## src/rtl/uart_pkg.sv

```systemverilog
// Shared UART definitions: FSM state encoding and baud divisor helper,
// used by uart_tx and the future uart_rx.
package uart_pkg;

   typedef enum logic [2:0] {
      ST_IDLE   = 3'd0,
      ST_START  = 3'd1,
      ST_DATA   = 3'd2,
      ST_PARITY = 3'd3,
      ST_STOP   = 3'd4
   } uart_state_e;

   function automatic int unsigned calc_clks_per_bit(input int unsigned clk_freq,
                                                     input int unsigned baud_rate);
      return clk_freq / baud_rate;
   endfunction

endpackage

```

## src/rtl/uart_baud_gen.sv

```systemverilog
// Bit-period counter: counts 0..CLKS_PER_BIT-1 while enabled and pulses
// o_bit_tick on the last count; i_clear restarts the period.
module uart_baud_gen #(
   parameter int unsigned CLKS_PER_BIT = 4
) (
   input  logic clk,
   input  logic rst,
   input  logic i_clear,
   input  logic i_en,
   output logic o_bit_tick
);

   localparam int unsigned CNT_W = (CLKS_PER_BIT > 1) ? $clog2(CLKS_PER_BIT) : 1;
   localparam logic [CNT_W-1:0] LAST = CNT_W'(CLKS_PER_BIT - 1);

   logic [CNT_W-1:0] r_cnt;
   logic             w_last;

   assign w_last     = (r_cnt == LAST);
   assign o_bit_tick = i_en && w_last;

   always_ff @(posedge clk or negedge rst) begin
      if (!rst) begin
         r_cnt <= '0;
      end else if (i_clear) begin
         r_cnt <= '0;
      end else if (i_en) begin
         r_cnt <= w_last ? '0 : r_cnt + CNT_W'(1);
      end
   end

endmodule

```

## src/rtl/uart_tx.sv

```systemverilog
// 8N1/8N2 UART transmitter fed by the TX FIFO's valid/busy handshake.
// Define UART_TX_PARITY_EN to insert an even-parity bit after the data bits.
module uart_tx
   import uart_pkg::*;
#(
   parameter int unsigned CLK_FREQ  = 50_000_000,
   parameter int unsigned BAUD_RATE = 115200,
   parameter int unsigned STOP_BITS = 1
) (
   input  logic       clk,
   input  logic       rst,
   input  logic [7:0] data_in,
   input  logic       valid_in,
   output logic       busy,
   output logic       tx
);

   localparam int unsigned CLKS_PER_BIT = calc_clks_per_bit(CLK_FREQ, BAUD_RATE);
   localparam logic [2:0]  LAST_STOP    = 3'(STOP_BITS - 1);

   if (CLKS_PER_BIT < 2) begin : g_chk_cpb
      $error("uart_tx: CLKS_PER_BIT must be at least 2");
   end
   if (STOP_BITS != 1 && STOP_BITS != 2) begin : g_chk_stop
      $error("uart_tx: STOP_BITS must be 1 or 2");
   end

   uart_state_e r_state, w_state_nxt;
   logic [7:0]  r_shift, w_shift_nxt;
   logic [2:0]  r_bit_cnt, w_bit_nxt;
   logic        r_tx, w_tx_nxt;
   logic        r_busy, w_busy_nxt;
   logic        w_accept;
   logic        w_bit_tick;
`ifdef UART_TX_PARITY_EN
   logic        r_parity, w_parity_nxt;
`endif

   assign w_accept = (r_state == ST_IDLE) && valid_in && !r_busy;
   assign busy     = r_busy;
   assign tx       = r_tx;

   uart_baud_gen #(
      .CLKS_PER_BIT(CLKS_PER_BIT)
   ) u_baud_gen (
      .clk       (clk),
      .rst       (rst),
      .i_clear   (w_accept),
      .i_en      (r_state != ST_IDLE),
      .o_bit_tick(w_bit_tick)
   );

   // tx holds the value for the state being entered, so every pin change
   // is decided one cycle early and then registered.
   always_comb begin
      w_state_nxt = r_state;
      w_shift_nxt = r_shift;
      w_bit_nxt   = r_bit_cnt;
      w_tx_nxt    = r_tx;
      w_busy_nxt  = r_busy;
`ifdef UART_TX_PARITY_EN
      w_parity_nxt = r_parity;
`endif
      case (r_state)
         ST_IDLE: begin
            if (w_accept) begin
               w_state_nxt = ST_START;
               w_shift_nxt = data_in;
               w_bit_nxt   = '0;
               w_tx_nxt    = 1'b0;
               w_busy_nxt  = 1'b1;
`ifdef UART_TX_PARITY_EN
               w_parity_nxt = ^data_in;
`endif
            end
         end
         ST_START: begin
            if (w_bit_tick) begin
               w_state_nxt = ST_DATA;
               w_tx_nxt    = r_shift[0];
            end
         end
         ST_DATA: begin
            if (w_bit_tick) begin
               if (r_bit_cnt == 3'd7) begin
                  w_bit_nxt = '0;
`ifdef UART_TX_PARITY_EN
                  w_state_nxt = ST_PARITY;
                  w_tx_nxt    = r_parity;
`else
                  w_state_nxt = ST_STOP;
                  w_tx_nxt    = 1'b1;
`endif
               end else begin
                  w_shift_nxt = r_shift >> 1;
                  w_bit_nxt   = r_bit_cnt + 3'd1;
                  w_tx_nxt    = r_shift[1];
               end
            end
         end
         ST_PARITY: begin
`ifdef UART_TX_PARITY_EN
            if (w_bit_tick) begin
               w_state_nxt = ST_STOP;
               w_tx_nxt    = 1'b1;
            end
`else
            w_state_nxt = ST_IDLE;
            w_tx_nxt    = 1'b1;
            w_busy_nxt  = 1'b0;
`endif
         end
         ST_STOP: begin
            // bit counter is reused to count stop bits
            if (w_bit_tick) begin
               if (r_bit_cnt == LAST_STOP) begin
                  w_state_nxt = ST_IDLE;
                  w_bit_nxt   = '0;
                  w_tx_nxt    = 1'b1;
                  w_busy_nxt  = 1'b0;
               end else begin
                  w_bit_nxt = r_bit_cnt + 3'd1;
               end
            end
         end
         default: begin
            w_state_nxt = ST_IDLE;
            w_tx_nxt    = 1'b1;
            w_busy_nxt  = 1'b0;
         end
      endcase
   end

   always_ff @(posedge clk or negedge rst) begin
      if (!rst) begin
         r_state <= ST_IDLE;
      end else begin
         r_state <= w_state_nxt;
      end
   end

   always_ff @(posedge clk or negedge rst) begin
      if (!rst) begin
         r_shift   <= '0;
         r_bit_cnt <= '0;
         r_tx      <= 1'b1;
         r_busy    <= 1'b0;
`ifdef UART_TX_PARITY_EN
         r_parity  <= 1'b0;
`endif
      end else begin
         r_shift   <= w_shift_nxt;
         r_bit_cnt <= w_bit_nxt;
         r_tx      <= w_tx_nxt;
         r_busy    <= w_busy_nxt;
`ifdef UART_TX_PARITY_EN
         r_parity  <= w_parity_nxt;
`endif
      end
   end

endmodule

```

## config.mk

```make
export PLATFORM = asap7
export DESIGN_NAME = uart_tx
export DESIGN_NICKNAME = d
export VERILOG_FILES = /design/src/rtl/uart_pkg.sv /design/src/rtl/uart_baud_gen.sv /design/src/rtl/uart_tx.sv
export SDC_FILE = /design/constraint.sdc
export NUM_CORES = 1
export LEC_CHECK = 0
export ABC_CLOCK_PERIOD_IN_PS = 688
export BUFFER_PORTS_ARGS = -buffer_cell BUFx2_ASAP7_75t_R
export CAP_MARGIN = 15
export CORE_MARGIN = 2.5
export CORE_UTILIZATION = 35
export CORNER = BC
export CTS_CLUSTER_SIZE = 24
export DETAILED_ROUTE_END_ITERATION = 10
export SLEW_MARGIN = 10
export SYNTH_ARGS = -nofsm -noshare
export SYNTH_HDL_FRONTEND = slang
export SYNTH_HIERARCHICAL = 1
export SYNTH_MINIMUM_KEEP_SIZE = 0
export SYNTH_SLANG_ARGS = --single-unit
export TNS_END_PERCENT = 10
```

## constraint.sdc

```tcl
# times in ps, capacitances in fF
create_clock -name clk -period 688 [get_ports clk]
set_input_delay 34.4 -clock clk [delete_from_list [all_inputs] [get_ports clk]]
set_output_delay 34.4 -clock clk [all_outputs]
set_load 0.5 [all_outputs]
```

==> results of run 1 <==
layer usage:
| metal | global-route usage [%] | part of all wire (%) | vias up |
|---|---|---|---|
| M7 | 0 | 0 | - |
| M1 | - | - | 559 |
| M4 | 1.73 | 10 | 7 |
| M3 | 4.76 | 44 | 60 |
| M2 | 6.46 | 45 | 784 |
| M5 | 0.294 | 0.28 | 0 |
| M6 | 0 | 0 | 0 |
Yosys cell counts, types with 2 or more instances:
cell type	count
DFFASRHQNx1	25
INVx1	15
BUFx6f	5
XNOR2x1	2
NAND2x1	14
XOR2x2	3
OR3x1	7
OA21x2	8
AO221x1	2
OAI21x1	6
TIEHIx1	2
NOR2x1	16
AO21x1	12
AND3x1	10
AND2x2	6
AND4x1	5
OR2x2	2
OR4x1	3
registers in the layout, indices dropped and copies added (netlist names):
| name | cells |
|---|---|
| u_baud_gen/r_cnt | 9 |
| busy | 1 |
| r_shift | 8 |
| tx | 1 |
| r_state | 3 |
| r_bit_cnt | 3 |
logic make-up after synthesis:
logic type	synth area share [%]
simple gates	29.1
buf+inv	7.11
other cells	0.402
flops	43.6
compound gates	16.0
xor+xnor	3.82
report_power, final:
group | total (mW) | internal (mW) | switching [mW] | leakage [nW]
logic | 0.00438 | 0.00149 | 0.00289 | 9.53
clock network | 0.0324 | 0.0159 | 0.0165 | 0.359
registers | 0.0370 | 0.0370 | 0 | 2.83
total | 0.0738 | 0.0543 | 0.0194 | 12.7
final cells by class:
class / count / area (sq um) / area share (%)
tie cells: 25 / 1.09 / 4.41
inverters: 15 / 0.656 / 2.64
repair buffers: 12 / 0.875 / 3.53
multi-input cells: 106 / 10.6 / 42.8
well taps: 56 / 1.63 / 6.58
flip-flops and latches: 25 / 9.48 / 38.2
clock buffers: 4 / 0.452 / 1.82
final timing paths:
kind / slack, ps / end / cells after the start / start
max: 411 / r_state[2] / 8 / r_state[1]
max in group asynchronous: 643 / tx / 1 / rst
min reg2reg: 50 / r_shift[0] / 2 / r_shift[0]
min in group clk: 7 / r_shift[7] / 2 / data_in[7]
min: 5 / u_baud_gen/r_cnt[5] / 1 / rst
max reg2reg: 411 / r_state[2] / 8 / r_state[1]
critical path, delay by kind of cell, from the launching register on:
kind	cells	cell delay, ps
flops	1	68
simple gates	5	138
compound gates	3	54
==> results.ini, run 1 <==
[sta]
fin_worst_skew_ps = 3.84
holdWs_ps = 5.46
fmax_mhz = 3620
finalSetupTns_ps = 0
rsz0062_at_grt = no
period_minus_slack_ps = 277
drv_slew = 0
worstMarginPinSlew_ps = 121
setup_ws_ps = 411
setup_viol = 0
max_slew_margin_pct = 62.3
finalCritPeriodShare_pct = 40.2
hold_viol_final = 0

[floorplan]
die_area_sq_um = 166
die_h_microns = 12.9
initial_core_util_pct = 36.7
io_pins = 13
rows = 28
die_w_microns = 12.9
core-area_sq_um = 59.2

[synthesis]
yosysWarnings = 33
synthArstFlopShare_pct = 100
yosys.cell_types.count = 30
syn_inst = 155
syn-mean-instance-area_sq_um = 0.140
seq_area_frac_synth_pct = 43.6
ys_ff_latch = 25
synth_area_leaders = DFFASRHQNx1, NOR2x1, NAND2x1
synth_ff_type = DFFASRHQNx1
synth_area_leader_cell = DFFASRHQNx1
netlist_area_sq_um = 21.7
synth_top_area_share_pct = 43.6

[cells_and_area]
areaGrowthSynthToFinish_pct = 14.2
final_cell_mix = DFFASRHQNx1, TIEHIx1, NOR2x1
final_util_pct = 41.9
antenna-diode-count = 0
n_fill_cell = 334
instances_no_fill = 243
drive_gt1_share_pct = 21.9
finalInstanceArea_sq_um = 24.8
finalNetCount = 199

[worst_setup_path]
endpoint_kind = flip-flop
crit_slowest_cell = DFFASRHQNx1
crit_path_max_incr_delay_ps = 68
crit_chain = AND2x4 -> NAND2x1 -> AND5x1 -> AND2x2 -> AO211x2 -> AND4x1 -> OAI21x1 -> AOI22x1
crit_fanout = 8
arrival_ps = 300
required_ps = 711
critical_path_class = reg -> reg
startpoint_type = flip-flop

[global_routing]
grt_pass1_wl_microns = 599
grt_pass1_vias = 1282
grt_max_degree = 26
gr-total-overflow = 0
track_usage_pct = 2.71

[routing]
wl_m2_microns = 158
vias_per_cell = 5.80
wl_microns = 352
wl_m3_microns = 155
first_pass_iters = 3
wl_m4_microns = 36
first_iter_violations = 59
vias = 1410
drc = 0
antenna_left = 0
post_drt_wl_per_cell_microns = 1.45

[clock_network]
clockBufferDepth = 2
cts_root_buf = BUFx2
cts_buffers = 3
cts_tree = built
ctsResizeCount = 0
cts-hold-fix-buffers = 0
clock_latency_ps = 37
clkTransAtPathRegs_ps = 31
cts.sinks = 25
cts_setup_buffers = 0
h-tree-depth = 1

[power_and_ir_drop]
p_leak_nw = 12.7
p_per_area_nw_per_um2 = 2970
power.total_uw = 73.8
ir_worst_vdd_mv = 0.832

[place]
portBuffers = 12
dpl_cell_area_sq_um = 24.4
finalWeightedCongestion = 0.524
pre_cts_ws_ps = 415
place_inst = 239
dp_hpwl_microns = 264

[min_path]
min_path_type = in -> async

[run_status]
status = finished clean

[job]
maxCapViolations = 0

(Power assumes the default switching activity.)
==> run 2: changes to the inputs <==
--- a/config.mk
+++ b/config.mk
@@ -5,7 +5,8 @@
 export SDC_FILE = /design/constraint.sdc
 export NUM_CORES = 1
 export LEC_CHECK = 0
-export ABC_CLOCK_PERIOD_IN_PS = 688
+export ABC_AREA = 1
+export ABC_CLOCK_PERIOD_IN_PS = 290
 export BUFFER_PORTS_ARGS = -buffer_cell BUFx2_ASAP7_75t_R
 export CAP_MARGIN = 15
 export CORE_MARGIN = 2.5
==> constraint.sdc (replaced) <==
# times in ps, capacitances in fF
create_clock -name clk -period 290 [get_ports clk]
set_input_delay 14.5 -clock clk [delete_from_list [all_inputs] [get_ports clk]]
set_output_delay 14.5 -clock clk [all_outputs]
set_load 0.5 [all_outputs]
==> run 2 against run 1 <==
  * Combinational power increased to 120 times the previous value
  * Maximum frequency grew 5.3%
  * Clock skew decreased by 0.33 ps
  * Total power grew to 11 times the previous value
  * Setup slack worse by 380 ps
  * Count of clock-buffer cells in the layout unchanged
  * Sequential share of layout area down 6.6 points
  * Wire length is 14% higher
  * Critical path type unchanged
  * Highest routed layer unchanged
==> results.ini, run 2 <==
[sta]
worstMarginPinSlew_ps = 78.7  ; was 121 ps
hold_viol_final = 0  ; unchanged
setup_ws_ps = 27.3  ; was 411 ps
max_slew_margin_pct = 75.4  ; was 62.3%
finalCritPeriodShare_pct = 90.6  ; was 40.2%
fin_worst_skew_ps = 3.51  ; was 3.84 ps
rsz0062_at_grt = no  ; unchanged
period_minus_slack_ps = 263  ; was 277 ps
setup_viol = 0  ; unchanged
finalSetupTns_ps = 0  ; unchanged
drv_slew = 0  ; unchanged
fmax_mhz = 3810  ; was 3620 MHz

[worst_setup_path]
required_ps = 314  ; was 711 ps
startpoint_type = flip-flop  ; unchanged
critical_path_class = reg -> reg  ; unchanged
crit_fanout = 6  ; was 8
arrival_ps = 287  ; was 300 ps
endpoint_kind = flip-flop  ; unchanged

[global_routing]
grt_pass1_wl_microns = 675  ; was 599 microns
grt_pass1_vias = 1489  ; was 1282
track_usage_pct = 2.80  ; was 2.71%
gr-total-overflow = 0  ; unchanged
grt_max_degree = 25  ; was 26

[cells_and_area]
finalNetCount = 251  ; was 199
n_fill_cell = 388  ; was 334
drive_gt1_share_pct = 23.0  ; was 21.9%
final_util_pct = 43.7  ; was 41.9%
final_cell_mix = BUFx2, NOR2x1, NAND2x1  ; was DFFASRHQNx1, TIEHIx1, NOR2x1
largestRegisters = u_baud_gen/r_cnt x9, r_shift x8  ; unchanged
top_register = u_baud_gen/r_cnt  ; unchanged
largest_reg_flops = 9  ; unchanged
areaGrowthSynthToFinish_pct = 18.0  ; was 14.2%
antenna-diode-count = 0  ; unchanged
final_common_cell = BUFx2

[clock_network]
cts_root_buf = BUFx2  ; unchanged
ctsResizeCount = 0  ; unchanged
clkTransAtPathRegs_ps = 30  ; was 31 ps
h-tree-depth = 1  ; unchanged
clock_latency_ps = 37  ; about the same
cts.sinks = 25  ; unchanged
cts_buffers = 3  ; unchanged
cts-hold-fix-buffers = 13  ; was 0
cts_tree = built  ; unchanged
clockBufferDepth = 2  ; unchanged
cts_setup_buffers = 0  ; unchanged

[routing]
vias_per_cell = 5.27  ; was 5.80
vias = 1575  ; was 1410
wl_microns = 403  ; was 352 microns
wl_m4_microns = 13  ; was 36 microns
first_pass_iters = 4  ; was 3
drc = 0  ; unchanged
first_iter_violations = 39  ; was 59
wl_m2_microns = 173  ; was 158 microns
wl_m3_microns = 187  ; was 155 microns
antenna_left = 0  ; unchanged
post_drt_wl_per_cell_microns = 1.35  ; was 1.45 microns

[power_and_ir_drop]
p_leak_nw = 13.9  ; was 12.7 nW
p_per_area_nw_per_um2 = 27400  ; was 2970 nW/um^2
ir_worst_vdd_mv = 4.53  ; was 0.832 mV

[synthesis]
synthAdderAreaFrac_pct = 0  ; unchanged
yosys-top-cells-count = NAND2x1, NOR2x1, DFFASRHQNx1, INVx1, OAI21x1  ; was DFFASRHQNx1, NOR2x1, INVx1, NAND2x1, AO21x1
synth_top_area_share_pct = 37.2  ; was 43.6%
synth_comb_area_leader = simple AND/OR/NAND/NOR gates  ; unchanged
seq_area_frac_synth_pct = 37.2  ; was 43.6%
syn-mean-instance-area_sq_um = 0.135  ; was 0.140 sq um
synth-compound-area-share_pct = 18.5  ; was 16.0%
synth_ff_type = DFFASRHQNx1  ; unchanged
synth_area_leader_cell = DFFASRHQNx1  ; unchanged
synth-simple-area-share_pct = 35.1  ; was 29.1%
syn_inst = 189  ; was 155
yosysWarnings = 33  ; unchanged
synth_area_leaders = DFFASRHQNx1, OAI21x1, NAND2x1  ; was DFFASRHQNx1, NOR2x1, NAND2x1
synthXorXnorAreaFrac_pct = 1.95  ; was 3.82%
ys_ff_latch = 25  ; unchanged
yosys.cell_types.count = 22  ; was 30
synthArstFlopShare_pct = 100  ; unchanged
netlist_area_sq_um = 25.4  ; was 21.7 sq um

[job]
maxCapViolations = 0  ; unchanged

[place]
pre_cts_ws_ps = 31.9  ; was 415 ps
finalWeightedCongestion = 0.539  ; was 0.524
portBuffers = 12  ; unchanged
dp_hpwl_microns = 315  ; was 264 microns

[floorplan]
initial_core_util_pct = 37.0  ; was 36.7%
io_pins = 13  ; unchanged
die_w_microns = 13.5  ; was 12.9 microns
die_h_microns = 13.5  ; was 12.9 microns
die_area_sq_um = 183  ; was 166 sq um
core-area_sq_um = 68.7  ; was 59.2 sq um
rows = 30  ; was 28

[run_status]
status = finished clean  ; unchanged

[min_path]
min_path_type = in -> reg  ; was in -> async

[run 2: cell types whose count changed after synthesis, moves of 8 or more]
cell	change
INVx1	+10
OA21x2	-8
NOR2x1	+10
OAI21x1	+15
NAND2x1	+12
[run 2: metrics by stage]
| step | hold slack, ps | power [mW] | cells | area (sq um) |
|---|---|---|---|---|
| after floorplan | -11.3 | 0.729 | 212 | 26.4 |
| after global placement | 29.8 | 0.766 | 281 | 28.7 |
| after detailed placement | 30.6 | 0.769 | 281 | 28.7 |
| after CTS | 0.867 | 0.831 | 298 | 29.9 |
| after global routing | 7.12 | 0.862 | 299 | 30.0 |
| final | 9.71 | 0.822 | 299 | 30.0 |
[run 2: cells by family (layout without fill, tap and decap cells)]
family                    after synthesis  after routing
other                                   2             25
AOI/OAI and AO/OA                      44             44
and+or+nand+nor                        83             83
DFF                                    25             25
buffers and inverters                  32             59
xor gates and xnor gates                3              3
[run 2: final timing paths]
path,from,end,slack (ps),cells past startpoint
max,r_state[2],r_bit_cnt[0],27,9
max in group asynchronous,rst,r_shift[5],239,5
min reg2reg,u_baud_gen/r_cnt[6],u_baud_gen/r_cnt[6],43,1
max reg2reg,r_state[2],r_bit_cnt[0],27,9
min,data_in[1],r_shift[1],10,5
min in group asynchronous,rst,tx,10,5
[run 2: metal layers]
layer | up-vias | global-route usage [%] | share of wire (%)
M1 | 663 | - | -
M2 | 866 | 6.55 | 43
M3 | 32 | 4.91 | 46
M4 | 14 | 0.525 | 3.2
M5 | 0 | 1.76 | 6.9
M6 | 0 | 0 | 0
M7 | - | 0 | 0
[run 2: layout make-up]
cell class | instances | area (sq um) | share of cell area (%)
clock buffers | 4 | 0.292 | 0.971
inverters | 27 | 1.21 | 4.03
multi-input cells | 130 | 14.1 | 47.1
flip-flops and latches | 25 | 9.48 | 31.6
well taps | 60 | 1.75 | 5.83
tie cells | 25 | 1.09 | 3.64
repair buffers | 28 | 2.07 | 6.90
[run 2: power breakdown]
group | switching (mW) | internal (mW)
Clock | 0.0397 | 0.0186
Sequential | 0.0464 | 0.189
Combinational | 0.334 | 0.194
Total | 0.421 | 0.402
[run 2: worst max-delay path, stage by stage, from the launching register on]
cell and delay [ps]:
DFFASRHQNx1 70, NAND3x2 35, AND2x2 22, NAND2x1 10
NOR2x1 13, INVx1 21, NAND2x1 19, AND3x1 38
NAND2x1 13, OAI21x1 7
==> run 3: changes to the inputs <==
--- a/config.mk
+++ b/config.mk
@@ -6,7 +6,7 @@
 export NUM_CORES = 1
 export LEC_CHECK = 0
 export ABC_AREA = 1
-export ABC_CLOCK_PERIOD_IN_PS = 290
+export ABC_CLOCK_PERIOD_IN_PS = 260
 export BUFFER_PORTS_ARGS = -buffer_cell BUFx2_ASAP7_75t_R
 export CAP_MARGIN = 15
 export CORE_MARGIN = 2.5
==> constraint.sdc (replaced) <==
# times in ps, capacitances in fF
create_clock -name clk -period 260 [get_ports clk]
set_input_delay 13 -clock clk [delete_from_list [all_inputs] [get_ports clk]]
set_output_delay 13 -clock clk [all_outputs]
set_load 0.5 [all_outputs]
==> run 3 against run 2 <==
  * Setup slack worse by 2.7 ps
  * Die area unchanged
  * Cell area up 0.87%
  * Total power up 13%
  * Combinational power up 14%
  * Sequential share of layout area down 0.27 points
  * Non-clock buffer count up 3
  * Wire length up 1.7%
  * Flip-flop and latch count unchanged
  * Final cell count up 1.0%
  * Clock skew up 0.78 ps
  * Highest routed layer unchanged
==> results.ini, run 3 (synthesis results as in run 2) <==
[power_and_ir_drop]
p_per_area_nw_per_um2 = 30700  ; was 27400 nW/um^2
ir_worst_vdd_mv = 5.10  ; was 4.53 mV
power.total_uw = 929  ; was 822 uW
p_leak_nw = 14.2  ; was 13.9 nW

[cells_and_area]
largestRegisters = u_baud_gen/r_cnt x9, r_shift x8  ; unchanged
finalNetCount = 254  ; was 251
drive_gt1_share_pct = 24.0  ; was 23.0%
antenna-diode-count = 0  ; unchanged
n_fill_cell = 373  ; was 388
areaGrowthSynthToFinish_pct = 19.0  ; was 18.0%
largest_reg_flops = 9  ; unchanged
instances_no_fill = 302  ; was 299
finalInstanceArea_sq_um = 30.3  ; was 30.0 sq um
final_cell_mix = BUFx2, NOR2x1, NAND2x1  ; unchanged
final_common_cell = BUFx2  ; unchanged
top_register = u_baud_gen/r_cnt  ; unchanged

[sta]
max_slew_margin_pct = 74.0  ; was 75.4%
worstMarginPinSlew_ps = 83.3  ; was 78.7 ps
period_minus_slack_ps = 235  ; was 263 ps
finalSetupTns_ps = 0  ; unchanged
rsz0062_at_grt = no  ; unchanged
finalCritPeriodShare_pct = 90.6  ; about the same
hold_viol_final = 0  ; unchanged
fin_worst_skew_ps = 4.29  ; was 3.51 ps
fmax_mhz = 4250  ; was 3810 MHz
setup_viol = 0  ; unchanged
drv_slew = 0  ; unchanged
holdWs_ps = 8.54  ; was 9.71 ps

[floorplan]
die_h_microns = 13.5  ; unchanged
rows = 30  ; unchanged
initial_core_util_pct = 37.0  ; unchanged
core-area_sq_um = 68.7  ; unchanged
io_pins = 13  ; unchanged
die_w_microns = 13.5  ; unchanged
die_area_sq_um = 183  ; unchanged

[min_path]
min_path_type = in -> reg  ; unchanged
holdPathEnd = r_shift[4]  ; was r_shift[1]
hold_depth = 5  ; unchanged
min-delay-start = data_in[4]  ; was data_in[1]

[routing]
first_iter_violations = 36  ; was 39
vias_per_cell = 5.37  ; was 5.27
antenna_left = 0  ; unchanged
drc = 0  ; unchanged
wl_microns = 410  ; was 403 microns
post_drt_wl_per_cell_microns = 1.36  ; was 1.35 microns
vias = 1622  ; was 1575
first_pass_iters = 4  ; unchanged

[worst_setup_path]
crit-reg2reg-launch = r_state[0]  ; was r_state[2]
r2r_cells = 9  ; unchanged
cpLargestDelayFamily = simple AND/OR/NAND/NOR gates  ; unchanged
crit_slowest_cell = DFFASRHQNx1  ; unchanged
crit_chain = NAND3x2 -> AND2x2 -> NAND2x1 -> NOR2x1 -> INVx1 -> NAND2x1 -> AND3x1 -> NAND2x1 -> OAI21x1  ; unchanged
critical_path_class = reg -> reg  ; unchanged
crit_buf_inv = 1  ; unchanged
crit_top_cell = NAND2x1  ; unchanged
startpoint_type = flip-flop  ; unchanged
crit_path_start = r_state[0]  ; was r_state[2]
arrival_ps = 259  ; was 287 ps
crit_path_max_incr_delay_ps = 66  ; was 70 ps
crit_fanout = 6  ; unchanged
required_ps = 284  ; was 314 ps
endpoint_kind = flip-flop  ; unchanged
r2r_slack_ps = 25  ; was 27 ps
r2r-end = r_bit_cnt[1]  ; was r_bit_cnt[0]
path_depth = 9  ; unchanged

[clock_network]
clkTransAtPathRegs_ps = 32  ; was 30 ps
cts.sinks = 25  ; unchanged
cts_setup_buffers = 0  ; unchanged
cts_root_buf = BUFx2  ; unchanged
clock_latency_ps = 37  ; about the same
h-tree-depth = 1  ; unchanged
cts_tree = built  ; unchanged
cts_buffers = 3  ; unchanged
clockBufferDepth = 2  ; unchanged

[place]
portBuffers = 12  ; unchanged
finalWeightedCongestion = 0.541  ; was 0.539
place_inst = 284  ; was 281
dpl_cell_area_sq_um = 29.0  ; was 28.7 sq um
dp_hpwl_microns = 314  ; was 315 microns

[global_routing]
track_usage_pct = 2.84  ; was 2.80%
grt_max_degree = 25  ; unchanged
grt_pass1_vias = 1514  ; was 1489
grt_pass1_wl_microns = 686  ; was 675 microns
gr-total-overflow = 0  ; unchanged

[job]
maxCapViolations = 0  ; unchanged

[run_status]
status = finished clean  ; unchanged

-- run 3: stage by stage --
stage	setup slack [ps]	util, %
final	24.5	44.1
after global routing	12.7	44.1
after CTS	22.5	44.1
after detailed placement	29.3	42.2
after global placement	31.0	42.2
after floorplan	26.1	-
-- run 3: worst max path at each step --
| stage | end |
|---|---|
| floorplan | r_state[1] |
| global placement | r_bit_cnt[0] |
| detailed placement | r_bit_cnt[2] |
| CTS | r_bit_cnt[2] |
| global route | r_bit_cnt[2] |
| finish | r_bit_cnt[1] |
-- run 3: routing by layer --
metal  wire, microns  part of all wire, %  vias to the layer above  GRT usage, %
M2               179                   44                      900          6.69
M1                 -                    -                      669             -
M3               184                   45                       39          5.01
M7                 0                    0                        -             0
M4                16                  3.9                       14         0.459
M5                30                  7.3                        0          1.74
M6                 0                    0                        0             0
-- run 3: where the power goes --
part | internal, mW | switching [mW]
clock network | 0.0207 | 0.0445
logic | 0.225 | 0.379
registers | 0.210 | 0.0487
total | 0.456 | 0.473
-- run 3: repair_timing --
item,4_1_cts,5_1_grt
resized for setup,0,0
hold endpoints to repair,33,0
hold buffers,14,0
-- run 3: worst reg2reg max path: cells and delay by family (launching register included) --
kind / cells / stage delay [ps]
AOI/OAI and AO/OA: 1 / 7
DFF: 1 / 66
and+or+nand+nor: 7 / 128
buffers and inverters: 1 / 21
-- run 3: final cells by class --
cell class              instances  area [sq um]  share of cell area, %
multi-input cells             130          14.1                   46.7
flip-flops and latches         25          9.48                   31.3
repair buffers                 31          2.33                   7.70
well taps                      60          1.75                   5.78
inverters                      27          1.21                   4.00
tie cells                      25          1.09                   3.61
clock buffers                   4         0.292                  0.963
